## src/rtl/spi_pkg.sv

```systemverilog
// spi_pkg: shared state encoding and defaults for the SPI slave receiver
package spi_pkg;
  localparam int SPI_DATA_W_DEFAULT = 16;
  typedef enum logic [1:0] {WAIT_IDLE, IDLE, SHIFT, OVERRUN} state_e;
endpackage

```

## src/rtl/sync_edge.sv

```systemverilog
// sync_edge: multi-stage synchroniser with one-cycle rise/fall pulses
module sync_edge #(
  parameter int   SYNC_STAGES = 2,
  parameter logic RESET_VAL   = 1'b0
) (
  input  logic clk,
  input  logic rst,
  input  logic d_i,
  output logic level_o,
  output logic rise_o,
  output logic fall_o
);
  logic [SYNC_STAGES-1:0] sync_q;
  logic prev_q;
  always_ff @(posedge clk) begin
    if (rst) begin
      sync_q <= {SYNC_STAGES{RESET_VAL}};
      prev_q <= RESET_VAL;
    end else begin
      sync_q <= {sync_q[SYNC_STAGES-2:0], d_i};
      prev_q <= sync_q[SYNC_STAGES-1];
    end
  end
  assign level_o = sync_q[SYNC_STAGES-1];
  assign rise_o  = (level_o ^ prev_q) & level_o;
  assign fall_o  = (level_o ^ prev_q) & ~level_o;
endmodule

```

## src/rtl/spi_slave_rx.sv

```systemverilog
// spi_slave_rx: oversampled mode-0 SPI slave, MSB-first receive with MISO response
module spi_slave_rx import spi_pkg::*; #(
  parameter int DATA_W      = SPI_DATA_W_DEFAULT,
  parameter int SYNC_STAGES = 2
) (
  input  logic              clk,
  input  logic              rst,
  input  logic              sclk_in,
  input  logic              cs_n_in,
  input  logic              mosi_in,
  input  logic [DATA_W-1:0] tx_data,
  output logic              miso_out,
  output logic [DATA_W-1:0] rx_data,
  output logic              rx_valid,
  output logic              frame_err,
  output logic              busy
);
  localparam int CNT_W = $clog2(DATA_W + 1);
  logic sclk_rise, sclk_fall, cs_lvl, cs_rise, cs_fall, mosi_lvl;
  state_e state_q, state_d;
  logic [CNT_W-1:0] bit_cnt_q, bit_cnt_d;
  logic [DATA_W-1:0] rx_shift_q, rx_shift_d, tx_shift_q, tx_shift_d, rx_data_q, rx_data_d;
  logic rx_valid_q, rx_valid_d, frame_err_q, frame_err_d, miso_q, miso_d, extra_q, extra_d;

  sync_edge #(.SYNC_STAGES(SYNC_STAGES), .RESET_VAL(1'b0)) u_sclk (
    .clk(clk), .rst(rst), .d_i(sclk_in), .level_o(), .rise_o(sclk_rise), .fall_o(sclk_fall));
  sync_edge #(.SYNC_STAGES(SYNC_STAGES), .RESET_VAL(1'b1)) u_cs (
    .clk(clk), .rst(rst), .d_i(cs_n_in), .level_o(cs_lvl), .rise_o(cs_rise), .fall_o(cs_fall));
  sync_edge #(.SYNC_STAGES(SYNC_STAGES), .RESET_VAL(1'b0)) u_mosi (
    .clk(clk), .rst(rst), .d_i(mosi_in), .level_o(mosi_lvl), .rise_o(), .fall_o());

  always_ff @(posedge clk) begin
    if (rst) begin
      state_q     <= WAIT_IDLE;
      bit_cnt_q   <= '0;
      rx_shift_q  <= '0;
      tx_shift_q  <= '0;
      rx_data_q   <= '0;
      rx_valid_q  <= 1'b0;
      frame_err_q <= 1'b0;
      miso_q      <= 1'b0;
      extra_q     <= 1'b0;
    end else begin
      state_q     <= state_d;
      bit_cnt_q   <= bit_cnt_d;
      rx_shift_q  <= rx_shift_d;
      tx_shift_q  <= tx_shift_d;
      rx_data_q   <= rx_data_d;
      rx_valid_q  <= rx_valid_d;
      frame_err_q <= frame_err_d;
      miso_q      <= miso_d;
      extra_q     <= extra_d;
    end
  end

  always_comb begin
    state_d     = state_q;
    bit_cnt_d   = bit_cnt_q;
    rx_shift_d  = rx_shift_q;
    tx_shift_d  = tx_shift_q;
    rx_data_d   = rx_data_q;
    rx_valid_d  = 1'b0;
    frame_err_d = 1'b0;
    miso_d      = miso_q;
    extra_d     = extra_q;
    case (state_q)
      WAIT_IDLE: begin
        // bit_cnt doubles as a settle counter so the synchroniser's reset-high cs_n is flushed first
        bit_cnt_d = cs_lvl ? bit_cnt_q + 1'b1 : '0;
        if (cs_lvl && bit_cnt_q == CNT_W'(SYNC_STAGES)) begin
          bit_cnt_d = '0;
          state_d   = IDLE;
        end
      end
      IDLE: if (cs_fall) begin
        tx_shift_d = tx_data;
        miso_d     = tx_data[DATA_W-1];
        bit_cnt_d  = '0;
        state_d    = SHIFT;
      end
      SHIFT: begin
        if (cs_rise) begin
          frame_err_d = 1'b1;
          miso_d      = 1'b0;
          state_d     = IDLE;
        end else if (sclk_rise) begin
          rx_shift_d = {rx_shift_q[DATA_W-2:0], mosi_lvl};
          bit_cnt_d  = bit_cnt_q + 1'b1;
          if (bit_cnt_q == CNT_W'(DATA_W - 1)) begin
            rx_data_d  = rx_shift_d;
            rx_valid_d = 1'b1;
            miso_d     = 1'b0;
            state_d    = OVERRUN;
          end
        end else if (sclk_fall && bit_cnt_q < CNT_W'(DATA_W)) begin
          tx_shift_d = tx_shift_q << 1;
          miso_d     = tx_shift_q[DATA_W-2];
        end
      end
      OVERRUN: begin
        if (cs_rise) begin
          frame_err_d = extra_q;
          extra_d     = 1'b0;
          miso_d      = 1'b0;
          state_d     = IDLE;
        end else if (sclk_rise) extra_d = 1'b1;
      end
      default: state_d = WAIT_IDLE;
    endcase
  end

  assign miso_out  = miso_q;
  assign rx_data   = rx_data_q;
  assign rx_valid  = rx_valid_q;
  assign frame_err = frame_err_q;
  assign busy      = state_q == SHIFT;
endmodule

```

## config.mk

```make
export PLATFORM = ihp-sg13g2
export DESIGN_NAME = spi_slave_rx
export DESIGN_NICKNAME = d
export VERILOG_FILES = /design/src/rtl/spi_pkg.sv /design/src/rtl/sync_edge.sv /design/src/rtl/spi_slave_rx.sv
export SDC_FILE = /design/constraint.sdc
export NUM_CORES = 1
export LEC_CHECK = 0
export BUFFER_PORTS_ARGS = -buffer_cell sg13g2_buf_2
export CELL_PAD_IN_SITES_DETAIL_PLACEMENT = 2
export CELL_PAD_IN_SITES_GLOBAL_PLACEMENT = 2
export CORE_ASPECT_RATIO = 0.8
export CORE_MARGIN = 25
export CORE_UTILIZATION = 38
export CTS_CLUSTER_SIZE = 6
export DETAILED_ROUTE_END_ITERATION = 7
export PLACE_DENSITY_LB_ADDON = 0.1
export SYNTH_ARGS = -nofsm -noshare
export SYNTH_HDL_FRONTEND = slang
export SYNTH_SLANG_ARGS = --single-unit
```

## constraint.sdc

```tcl
create_clock -name clk -period 1.7 [get_ports clk]
set_input_delay 0.34 -clock clk [delete_from_list [all_inputs] [get_ports clk]]
set_output_delay 0.34 -clock clk [all_outputs]
set_load 0.01 [all_outputs]
```

==> reports/qor.log, run 1 <==
[setup_path] cell family contributing the most delay on the critical path simple AND/OR/NAND/NOR gates
[layout] share of the core filled with cells in the final layout 48.05%
[layout] number of filler cells placed in the layout 959
[synth] share of synthesized area occupied by flip-flops and latches 57.33%
[setup_path] critical path capture point type register
[synth] total standard cell area after synthesis 0.005554 sq mm
[timing] Fin Hold WS 0.1647 ns
[setup_path] Worst Setup Start Kind register
[worst_hold_path] number of stages on the worst hold path 2
[power_and_ir_drop] Power per Cell Area 519.7 mW/mm^2
[clocking] later-pin clock latency in the skew report 0.33 ns
[timing] count of endpoints failing hold in the final timing report 0
[setup_path] critical-path cell list nand2b_2 > nor4_2 > buf_1 > nand2_1 > or2_1 > buf_1 > o21ai_1
[detailed_routing] vias per cell 5.170
[synth] number of instances in the synthesized netlist 330
[layout] number of diodes added for antenna fixing 0
[global_route] global-route wire length before repair 18140 um
[timing] measured slew at the worst slew-check pin 0.3172 ns
[global_route] global-route usage over all layers 5.485%
[layout] top library cells by usage in the layout, fill and taps aside 65 x dfrbpq_1, 65 x tiehi, 55 x nand2_1
[setup_path] library cell appearing most often on the critical path buf_1
[detailed_routing] 1st-iter DRT viols 130
[timing] total setup violations reported at the end of the flow 0
[synth] synthesized area per cell 16.83 sq um
[place] DP Wirelength 8493 um
[timing] final period demand of the worst path 1.463 ns
[place] Cell Count Post-Placement 438
[timing] final setup TNS 0 ns
[clocking] Clock Pin Slew Worst Setup and Hold Paths 0.03 ns
[synth] number of distinct library cell variants in the gate-level netlist after synthesis 28
[layout] share of post-route cells with drive strength above 1 12.98%
[floorplanning] site row count 28
[global_route] largest net degree at the start of global routing 17
[floorplanning] core area 0.01422 sq mm
[setup_path] required time of the critical path 1.89 ns
[synth] flip-flop and latch count after synthesis 65
[timing] crit share post-route 86.08%
[layout] number of nets in the layout 478
[floorplanning] vertical die dimension 158.1 um
[place] placer congestion estimate 0.4847
[layout] Multi-input gate area 0.002061 sq mm
[clocking] H-tree depth 4
[timing] min setup slack post-route 0.2366 ns
[global_route] antenna violations before repair 0
[synth] yosys warns 1
[clocking] cts-stage hold buffer count 0
[clocking] setup repair bufs after CTS 0
[detailed_routing] Antenna Violating Nets Remaining 0
[clocking] clock tree from TritonCTS done
[run_status] violations in the final reports fanout limit
[setup_path] maximum cell stage delay along the critical path 0.23 ns
[place] Setup WS pre-CTS 0.2407 ns
[floorplanning] die area 0.02928 sq mm
[detailed_routing] post-detailed-route wirelength per cell 23.68 um
[clocking] cells resized by post-CTS repair 0
[clocking] total clock buffers created by CTS 17
[place] number of buffer cells added on primary ports 40
[detailed_routing] via count of the routed design 2430
[global_route] total gr overflow 0
[power_and_ir_drop] leakage power of the design 472.4 nW
[clocking] root cell of the clock tree buf_4
[layout] area added between synthesis and finish 23.06%
[layout] Finished Layout Cells 470
[global_route] number of global-route vias before repair 2791
[layout] sequential cell area in the final layout 0.003184 sq mm
[setup_path] length in cells of the worst reg-to-reg path 7
[run_status] run status complete, but fails checks
[timing] clock tree skew after final layout 0.006077 ns
[synth] most common flop cell mapped by yosys dfrbpq_1
[detailed_routing] sum of routed wire length over all layers 11130 um
[floorplanning] initial standard-cell utilization of the core 39.04%
[timing] RSZ-0062 raised after global routing false
[setup_path] category of the most critical setup path reg2reg
[clocking] buffers from clock root to sink, at most 2
[timing] achievable clock frequency 683.4 MHz
[worst_hold_path] Hold WC Path Type in2reg
[setup_path] maximum fanout count along the critical path 8
[power_and_ir_drop] worst vdd ir 8.468 mV
[setup_path] buffers and inverters on the worst path 2
[floorplanning] die width 185.2 um
[detailed_routing] count of unresolved DRC violations after routing 0
[setup_path] arrival time of the worst setup path 1.66 ns
[timing] number of max-fanout violations in the final report 1
[timing] Final Max Slew Viols 0
[setup_path] worst-path cell with the longest stage delay dfrbpq_1
[floorplanning] inserted tap cell count 0
[detailed_routing] Pre-Repair DR Iteration Count 4
[floorplanning] top-level I/O count 41
[clocking] count of clock tree sinks 65
[setup_path] number of cells on the critical path 7
[timing] worst relative slew slack 87.35%
[run] number of max-cap violations 0
## path summary, 6_finish.rpt
path | end | from | slack, ns
hold reg to reg | u_sclk.sync_q[1] | u_sclk.sync_q[0] | 0.26
setup reg to reg | rx_data[10] | state_q[0] | 0.24
setup / recovery | rx_data[10] | state_q[0] | 0.24
hold / removal | u_mosi.sync_q[0] | mosi_in | 0.16
## state kept, by name, indices dropped and copies added, names as in the netlist
register	count
rx_data	16
u_mosi.sync_q	2
frame_err	1
rx_valid	1
u_cs.prev_q	1
extra_q	1
miso_out	1
tx_shift_q	15
u_sclk.sync_q	2
u_sclk.prev_q	1
bit_cnt_q	5
rx_shift_q	15
state_q	2
u_cs.sync_q	2
## power breakdown
| part | switching (mW) | internal [mW] |
|---|---|---|
| Combinational | 0.110 | 0.0820 |
| Sequential | 0.0260 | 2.11 |
| Clock | 0.485 | 0.735 |
## synthesized netlist by cell type (4+ instances only)
cell type	number	area, sq um
a21oi_1	33	299.4
and2_1	4	36.29
buf_1	12	87.09
dfrbpq_1	65	3184
inv_1	22	119.8
mux2_1	14	254.0
nand2_1	55	399.2
nand2b_1	7	63.50
nand3_1	5	45.36
nor2_1	36	261.3
nor2b_1	11	99.79
nor3_1	15	136.1
o21ai_1	23	208.7
or2_1	5	45.36
## worst reg2reg max path, stage delays in order (launching register included)
cell and delay [ns]:
dfrbpq_1 0.23, nand2b_2 0.22, nor4_2 0.20, buf_1 0.18
nand2_1 0.09, or2_1 0.12, buf_1 0.17, o21ai_1 0.12
## layer usage
metal | vias up | wire length, um | GRT usage, %
Metal1 | 1341 | - | -
Metal2 | 1077 | 5991 | 13.95
Metal3 | 12 | 5044 | 8.640
Metal4 | 0 | 93 | 0
Metal5 | - | 0 | 0
## cells by family after synthesis
kind of cell / share of synthesized area (%)
and+or+nand+nor: 21.76
muxes: 4.574
AOI/OAI and AO/OA: 10.78
DFF: 57.33
buffers and inverters: 5.423
other: 0.1307
## through the flow
step | power (mW) | cell area (sq um)
2_1_floorplan | 2.294 | 6018
3_3_place_gp | 2.347 | 6361
3_5_place_dp | 2.353 | 6361
4_1_cts | 3.584 | 6835
5_1_grt | 3.694 | 6835
6_report | 3.552 | 6835
## cell type report
type | count | area share, %
sequential | 65 | 46.59
multi-input combinational | 224 | 30.16
timing repair buffer | 62 | 7.672
tie | 65 | 6.902
clock buffer | 17 | 5.734
inverter | 22 | 1.752
clock inverter | 15 | 1.195
(Power assumes the default switching activity.)
==> run 2: changes to the inputs <==
--- a/config.mk
+++ b/config.mk
@@ -14,6 +14,7 @@
 export CTS_CLUSTER_SIZE = 6
 export DETAILED_ROUTE_END_ITERATION = 7
 export PLACE_DENSITY_LB_ADDON = 0.1
+export RECOVER_POWER = 25
 export SYNTH_ARGS = -nofsm -noshare
 export SYNTH_HDL_FRONTEND = slang
 export SYNTH_SLANG_ARGS = --single-unit
==> reports/qor.log, run 2 (synthesis gave the netlist of run 1 again) <==
[layout] number of diodes added for antenna fixing 0
[clocking] count of clock tree sinks 65
[setup_path] maximum fanout count along the critical path 8
[layout] area added between synthesis and finish 22.67%
[timing] final period demand of the worst path 1.463 ns
[detailed_routing] Pre-Repair DR Iteration Count 4
[layout] flip-flop count of the largest register, all copies and words added 16
[setup_path] crit path launch state_q[0]
[global_route] global-route usage over all layers 5.485%
[detailed_routing] post-detailed-route wirelength per cell 23.62 um
[layout] share of post-route cells with drive strength above 1 10.43%
[clocking] H-tree depth 4
[detailed_routing] 1st-iter DRT viols 124
[place] Setup WS pre-CTS 0.2407 ns
[global_route] number of global-route vias before repair 2791
[setup_path] arrival time of the worst setup path 1.66 ns
[setup_path] end of the worst register-to-register path rx_data[10]
[floorplanning] core area 0.01422 sq mm
[detailed_routing] sum of routed wire length over all layers 11100 um
[setup_path] worst-path cell with the longest stage delay dfrbpq_1
[timing] final setup TNS 0 ns
[timing] number of max-fanout violations in the final report 1
[power_and_ir_drop] share of total power in the clock network 34.3%
[power_and_ir_drop] switching power as a share of total power 17.48%
[layout] Finished Layout Cells 470
[timing] crit share post-route 86.04%
[place] placer congestion estimate 0.4847
[detailed_routing] vias per cell 5.183
[power_and_ir_drop] Total Power 3.551 mW
[timing] RSZ-0062 raised after global routing false
[place] number of buffer cells added on primary ports 40
[layout] sequential cell area in the final layout 0.003184 sq mm
[detailed_routing] via count of the routed design 2436
[power_and_ir_drop] Reg power frac 60.2%
[clocking] buffers from clock root to sink, at most 2
[global_route] antenna violations before repair 0
[place] Cell Count Post-Placement 438
[global_route] largest net degree at the start of global routing 17
[detailed_routing] count of unresolved DRC violations after routing 0
[floorplanning] inserted tap cell count 0
[floorplanning] initial standard-cell utilization of the core 39.04%
[timing] min setup slack post-route 0.2374 ns
[worst_hold_path] Endpoint, Worst Hold u_mosi.sync_q[0]
[floorplanning] die area 0.02928 sq mm
[power_and_ir_drop] Power per Cell Area 521.2 mW/mm^2
[place] DP Wirelength 8493 um
[layout] top library cells by usage in the layout, fill and taps aside 65 x dfrbpq_1, 65 x tiehi, 55 x nand2_1
[timing] Final Max Slew Viols 0
[setup_path] length in cells of the worst reg-to-reg path 7
[timing] achievable clock frequency 683.7 MHz
[run] number of max-cap violations 0
[layout] number of nets in the layout 478
[clocking] cells resized by post-CTS repair 0
[run_status] violations in the final reports fanout limit
[floorplanning] site row count 28
[layout] number of filler cells placed in the layout 963
[clocking] clock tree from TritonCTS done
[clocking] total clock buffers created by CTS 17
[power_and_ir_drop] worst vdd ir 8.467 mV
[power_and_ir_drop] logic gate share of total power 5.4%
[floorplanning] die width 185.2 um
[detailed_routing] Antenna Violating Nets Remaining 0
[setup_path] category of the most critical setup path reg2reg
[setup_path] slack of the worst reg-to-reg path 0.24 ns
[worst_hold_path] number of stages on the worst hold path 2
[clocking] setup repair bufs after CTS 0
[setup_path] required time of the critical path 1.89 ns
[setup_path] library cell appearing most often on the critical path buf_1
[power_and_ir_drop] leakage power of the design 473.0 nW
[setup_path] maximum cell stage delay along the critical path 0.23 ns
[timing] worst relative slew slack 87.36%
[clocking] Clock Pin Slew Worst Setup and Hold Paths 0.03 ns
[worst_hold_path] Hold WC Path Type in2reg
[floorplanning] top-level I/O count 41
[timing] total setup violations reported at the end of the flow 0
[timing] measured slew at the worst slew-check pin 0.3170 ns
[floorplanning] vertical die dimension 158.1 um
[global_route] global-route wire length before repair 18140 um
[power_and_ir_drop] internal power contribution 2.930 mW
[setup_path] launch instance of the worst register-to-register path state_q[0]
[clocking] root cell of the clock tree buf_4
[setup_path] Worst Setup Start Kind register
[setup_path] critical-path cell list nand2b_2 > nor4_2 > buf_1 > nand2_1 > or2_1 > buf_1 > o21ai_1
[timing] count of endpoints failing hold in the final timing report 0
[run_status] run status complete, but fails checks
[clocking] later-pin clock latency in the skew report 0.33 ns
[layout] Multi-input gate area 0.002061 sq mm
[clocking] cts-stage hold buffer count 0
[worst_hold_path] Min-Delay Startpoint mosi_in
[global_route] total gr overflow 0
[timing] clock tree skew after final layout 0.006080 ns
[power_and_ir_drop] net switching component of the power 620.7 uW
[setup_path] critical path capture point type register
## run 2: changes by cell type in the layout (fill, tap and decap cells not counted)
cell / change
buf_2: -12
buf_1: +12
## run 2: layout make-up
type | instances | area share (%)
Sequential cell | 65 | 46.74
Multi-Input combinational cell | 224 | 30.25
Timing Repair Buffer | 62 | 7.377
Tie cell | 65 | 6.924
Clock buffer | 17 | 5.752
Inverter | 22 | 1.758
Clock inverter | 15 | 1.198
## run 2: metal layers
layer	GRT usage (%)	share of wire, %	vias to the layer above	routed length, um
Metal3	8.640	45	12	5050
Metal1	-	-	1341	-
Metal5	0	0	-	0
Metal2	13.95	54	1083	5957
Metal4	0	0.84	0	93
## run 2: worst max path at each step
stage                       end  slack [ns]  depth (start not counted)
finish              rx_data[10]        0.24                          7
global route        rx_data[10]        0.06                          7
CTS                 rx_data[10]        0.22                          7
detailed placement  rx_data[10]        0.24                          7
global placement     rx_data[7]        0.30                          7
floorplan           rx_data[10]        0.43                          8
## run 2: critical path, delay by kind of cell, from the launching register on
| family | cells | cell delay (ns) |
|---|---|---|
| flops | 1 | 0.23 |
| buf+inv | 2 | 0.35 |
| simple gates | 4 | 0.63 |
| compound gates | 1 | 0.12 |
## run 2: through the flow
step / util, % / area (sq um) / hold slack (ns)
2_1_floorplan: - / 6018 / 0.2464
3_3_place_gp: 44.72 / 6361 / 0.2474
3_5_place_dp: 44.72 / 6361 / 0.2538
4_1_cts: 48.05 / 6835 / 0.1522
5_1_grt: 47.90 / 6813 / 0.1437
6_report: 47.90 / 6813 / 0.1646
## run 2: power by group through the flow
stage          combinational (mW)  clock [mW]  sequential [mW]
2_1_floorplan               0.142           0             2.15
3_3_place_gp                0.187           0             2.16
3_5_place_dp                0.192           0             2.16
4_1_cts                     0.193        1.25             2.14
5_1_grt                     0.222        1.33             2.14
6_report                    0.192        1.22             2.14
==> run 3: changes to the inputs <==
--- a/config.mk
+++ b/config.mk
@@ -9,10 +9,10 @@
 export CELL_PAD_IN_SITES_DETAIL_PLACEMENT = 2
 export CELL_PAD_IN_SITES_GLOBAL_PLACEMENT = 2
 export CORE_ASPECT_RATIO = 0.8
-export CORE_MARGIN = 25
 export CORE_UTILIZATION = 38
 export CTS_CLUSTER_SIZE = 6
 export DETAILED_ROUTE_END_ITERATION = 7
+export HOLD_SLACK_MARGIN = 0.06
 export PLACE_DENSITY_LB_ADDON = 0.1
 export RECOVER_POWER = 25
 export SYNTH_ARGS = -nofsm -noshare
==> constraint.sdc (replaced) <==
create_clock -name clk -period 1.4 [get_ports clk]
set_input_delay 0.28 -clock clk [delete_from_list [all_inputs] [get_ports clk]]
set_output_delay 0.28 -clock clk [all_outputs]
set_load 0.01 [all_outputs]
==> reports/qor.log, run 3 (synthesis gave the netlist of run 1 again) <==
[run_status] run status complete, but fails checks
[run_status] violations in the final reports fanout limit
[timing] Final Max Slew Viols 0
[global_route] antenna violations before repair 0
[clocking] later-pin clock latency in the skew report 0.33 ns
[detailed_routing] Pre-Repair DR Iteration Count 4
[power_and_ir_drop] worst vdd ir 6.451 mV
[layout] flip-flop count of the largest register, all copies and words added 16
[setup_path] arrival time of the worst setup path 1.47 ns
[setup_path] critical path capture point type register
[timing] final setup TNS 0 ns
[global_route] global-route wire length before repair 17870 um
[setup_path] maximum fanout count along the critical path 8
[setup_path] slack of the worst reg-to-reg path 0.12 ns
[floorplanning] inserted tap cell count 0
[clocking] root cell of the clock tree buf_4
[layout] number of diodes added for antenna fixing 0
[timing] final period demand of the worst path 1.280 ns
[detailed_routing] 1st-iter DRT viols 150
[timing] clock tree skew after final layout 0.003613 ns
[power_and_ir_drop] Total Power 4.303 mW
[power_and_ir_drop] leakage power of the design 474.3 nW
[timing] count of endpoints failing hold in the final timing report 0
[floorplanning] site row count 28
[timing] RSZ-0062 raised after global routing false
[setup_path] category of the most critical setup path reg2reg
[place] placer congestion estimate 0.4783
[clocking] buffers from clock root to sink, at most 2
[power_and_ir_drop] Power per Cell Area 624.5 mW/mm^2
[clocking] Clock Pin Slew Worst Setup and Hold Paths 0.03 ns
[detailed_routing] vias per cell 5.115
[setup_path] maximum cell stage delay along the critical path 0.21 ns
[floorplanning] top-level I/O count 41
[detailed_routing] post-detailed-route wirelength per cell 22.97 um
[timing] achievable clock frequency 781.4 MHz
[worst_hold_path] Hold WC Path Type in2reg
[place] number of buffer cells added on primary ports 40
[detailed_routing] via count of the routed design 2440
[global_route] number of global-route vias before repair 2768
[setup_path] critical-path cell list nor2b_2 > nor4_2 > buf_2 > buf_1 > a21oi_2 > buf_8 > nand2_1 > o21ai_1
[timing] min setup slack post-route 0.1203 ns
[floorplanning] core area 0.01428 sq mm
[layout] top library cells by usage in the layout, fill and taps aside 65 x dfrbpq_1, 65 x tiehi, 55 x nand2_1
[global_route] largest net degree at the start of global routing 17
[timing] number of max-fanout violations in the final report 1
[timing] total setup violations reported at the end of the flow 0
[layout] Finished Layout Cells 477
[layout] area added between synthesis and finish 24.08%
[detailed_routing] count of unresolved DRC violations after routing 0
[global_route] global-route usage over all layers 6.588%
[setup_path] required time of the critical path 1.59 ns
[timing] measured slew at the worst slew-check pin 0.2319 ns
[clocking] cts-stage hold buffer count 0
[setup_path] worst-path cell with the longest stage delay dfrbpq_1
[setup_path] Worst Setup Start Kind register
[clocking] clock tree from TritonCTS done
[floorplanning] initial standard-cell utilization of the core 38.90%
[clocking] total clock buffers created by CTS 17
[clocking] H-tree depth 4
[layout] number of nets in the layout 485
[detailed_routing] Antenna Violating Nets Remaining 0
[timing] crit share post-route 91.41%
[floorplanning] vertical die dimension 143.1 um
[floorplanning] die area 0.02436 sq mm
[floorplanning] die width 170.2 um
[global_route] total gr overflow 0
[timing] worst relative slew slack 90.75%
[run] number of max-cap violations 0
[clocking] count of clock tree sinks 65
[layout] share of post-route cells with drive strength above 1 11.32%
[detailed_routing] sum of routed wire length over all layers 10960 um
[place] Cell Count Post-Placement 443
[place] Setup WS pre-CTS 0.1187 ns
[place] DP Wirelength 8105 um
## run 3: layout make-up
| class | count | area [sq um] |
|---|---|---|
| flip-flops and latches | 65 | 3184 |
| clock inverters | 15 | 81.65 |
| repair buffers | 69 | 573.4 |
| tie cells | 65 | 471.7 |
| multi-input cells | 224 | 2068 |
| inverters | 22 | 119.8 |
| fillers | 950 | 7385 |
| clock buffers | 17 | 391.9 |
## run 3: timing repair
action                     CTS  global route
setup buffers                0             2
resized for setup            0             3
setup endpoints to repair    0            18
## run 3: stage by stage
stage | hold WS [ns] | cell area, sq um | utilization [%]
6_report | 0.09995 | 6891 | 48.27
3_3_place_gp | 0.2499 | 6414 | 44.93
3_5_place_dp | 0.2547 | 6414 | 44.93
5_1_grt | 0.07335 | 6891 | 48.27
4_1_cts | 0.09084 | 6887 | 48.25
2_1_floorplan | 0.2464 | 6018 | -
## run 3: power by group
| part | total, mW | switching, mW | internal, mW |
|---|---|---|---|
| logic | 0.257 | 0.150 | 0.108 |
| clock network | 1.46 | 0.566 | 0.892 |
| registers | 2.59 | 0.0210 | 2.57 |
| total | 4.30 | 0.737 | 3.57 |
## run 3: worst max-delay path, delay by kind of cell, from the launching register on
kind	cells	cell delay [ns]
and+or+nand+nor	3	0.34
buffers and inverters	3	0.33
AOI/OAI and AO/OA	2	0.26
DFF	1	0.21
## run 3: worst paths after layout
| path | startpoint | to | cells after the start |
|---|---|---|---|
| hold / removal | mosi_in | u_mosi.sync_q[0] | 2 |
| setup / recovery | u_cs.sync_q[1] | rx_data[6] | 8 |
| hold reg to reg | u_sclk.sync_q[0] | u_sclk.sync_q[1] | 1 |
| setup reg to reg | u_cs.sync_q[1] | rx_data[6] | 8 |
## run 3: metal layers
| metal | vias to the layer above | wire [um] | track usage (%) |
|---|---|---|---|
| Metal5 | - | 0 | 0 |
| Metal4 | 0 | 26 | 0 |
| Metal3 | 8 | 4682 | 9.787 |
| Metal2 | 1083 | 6250 | 17.52 |
| Metal1 | 1349 | - | - |
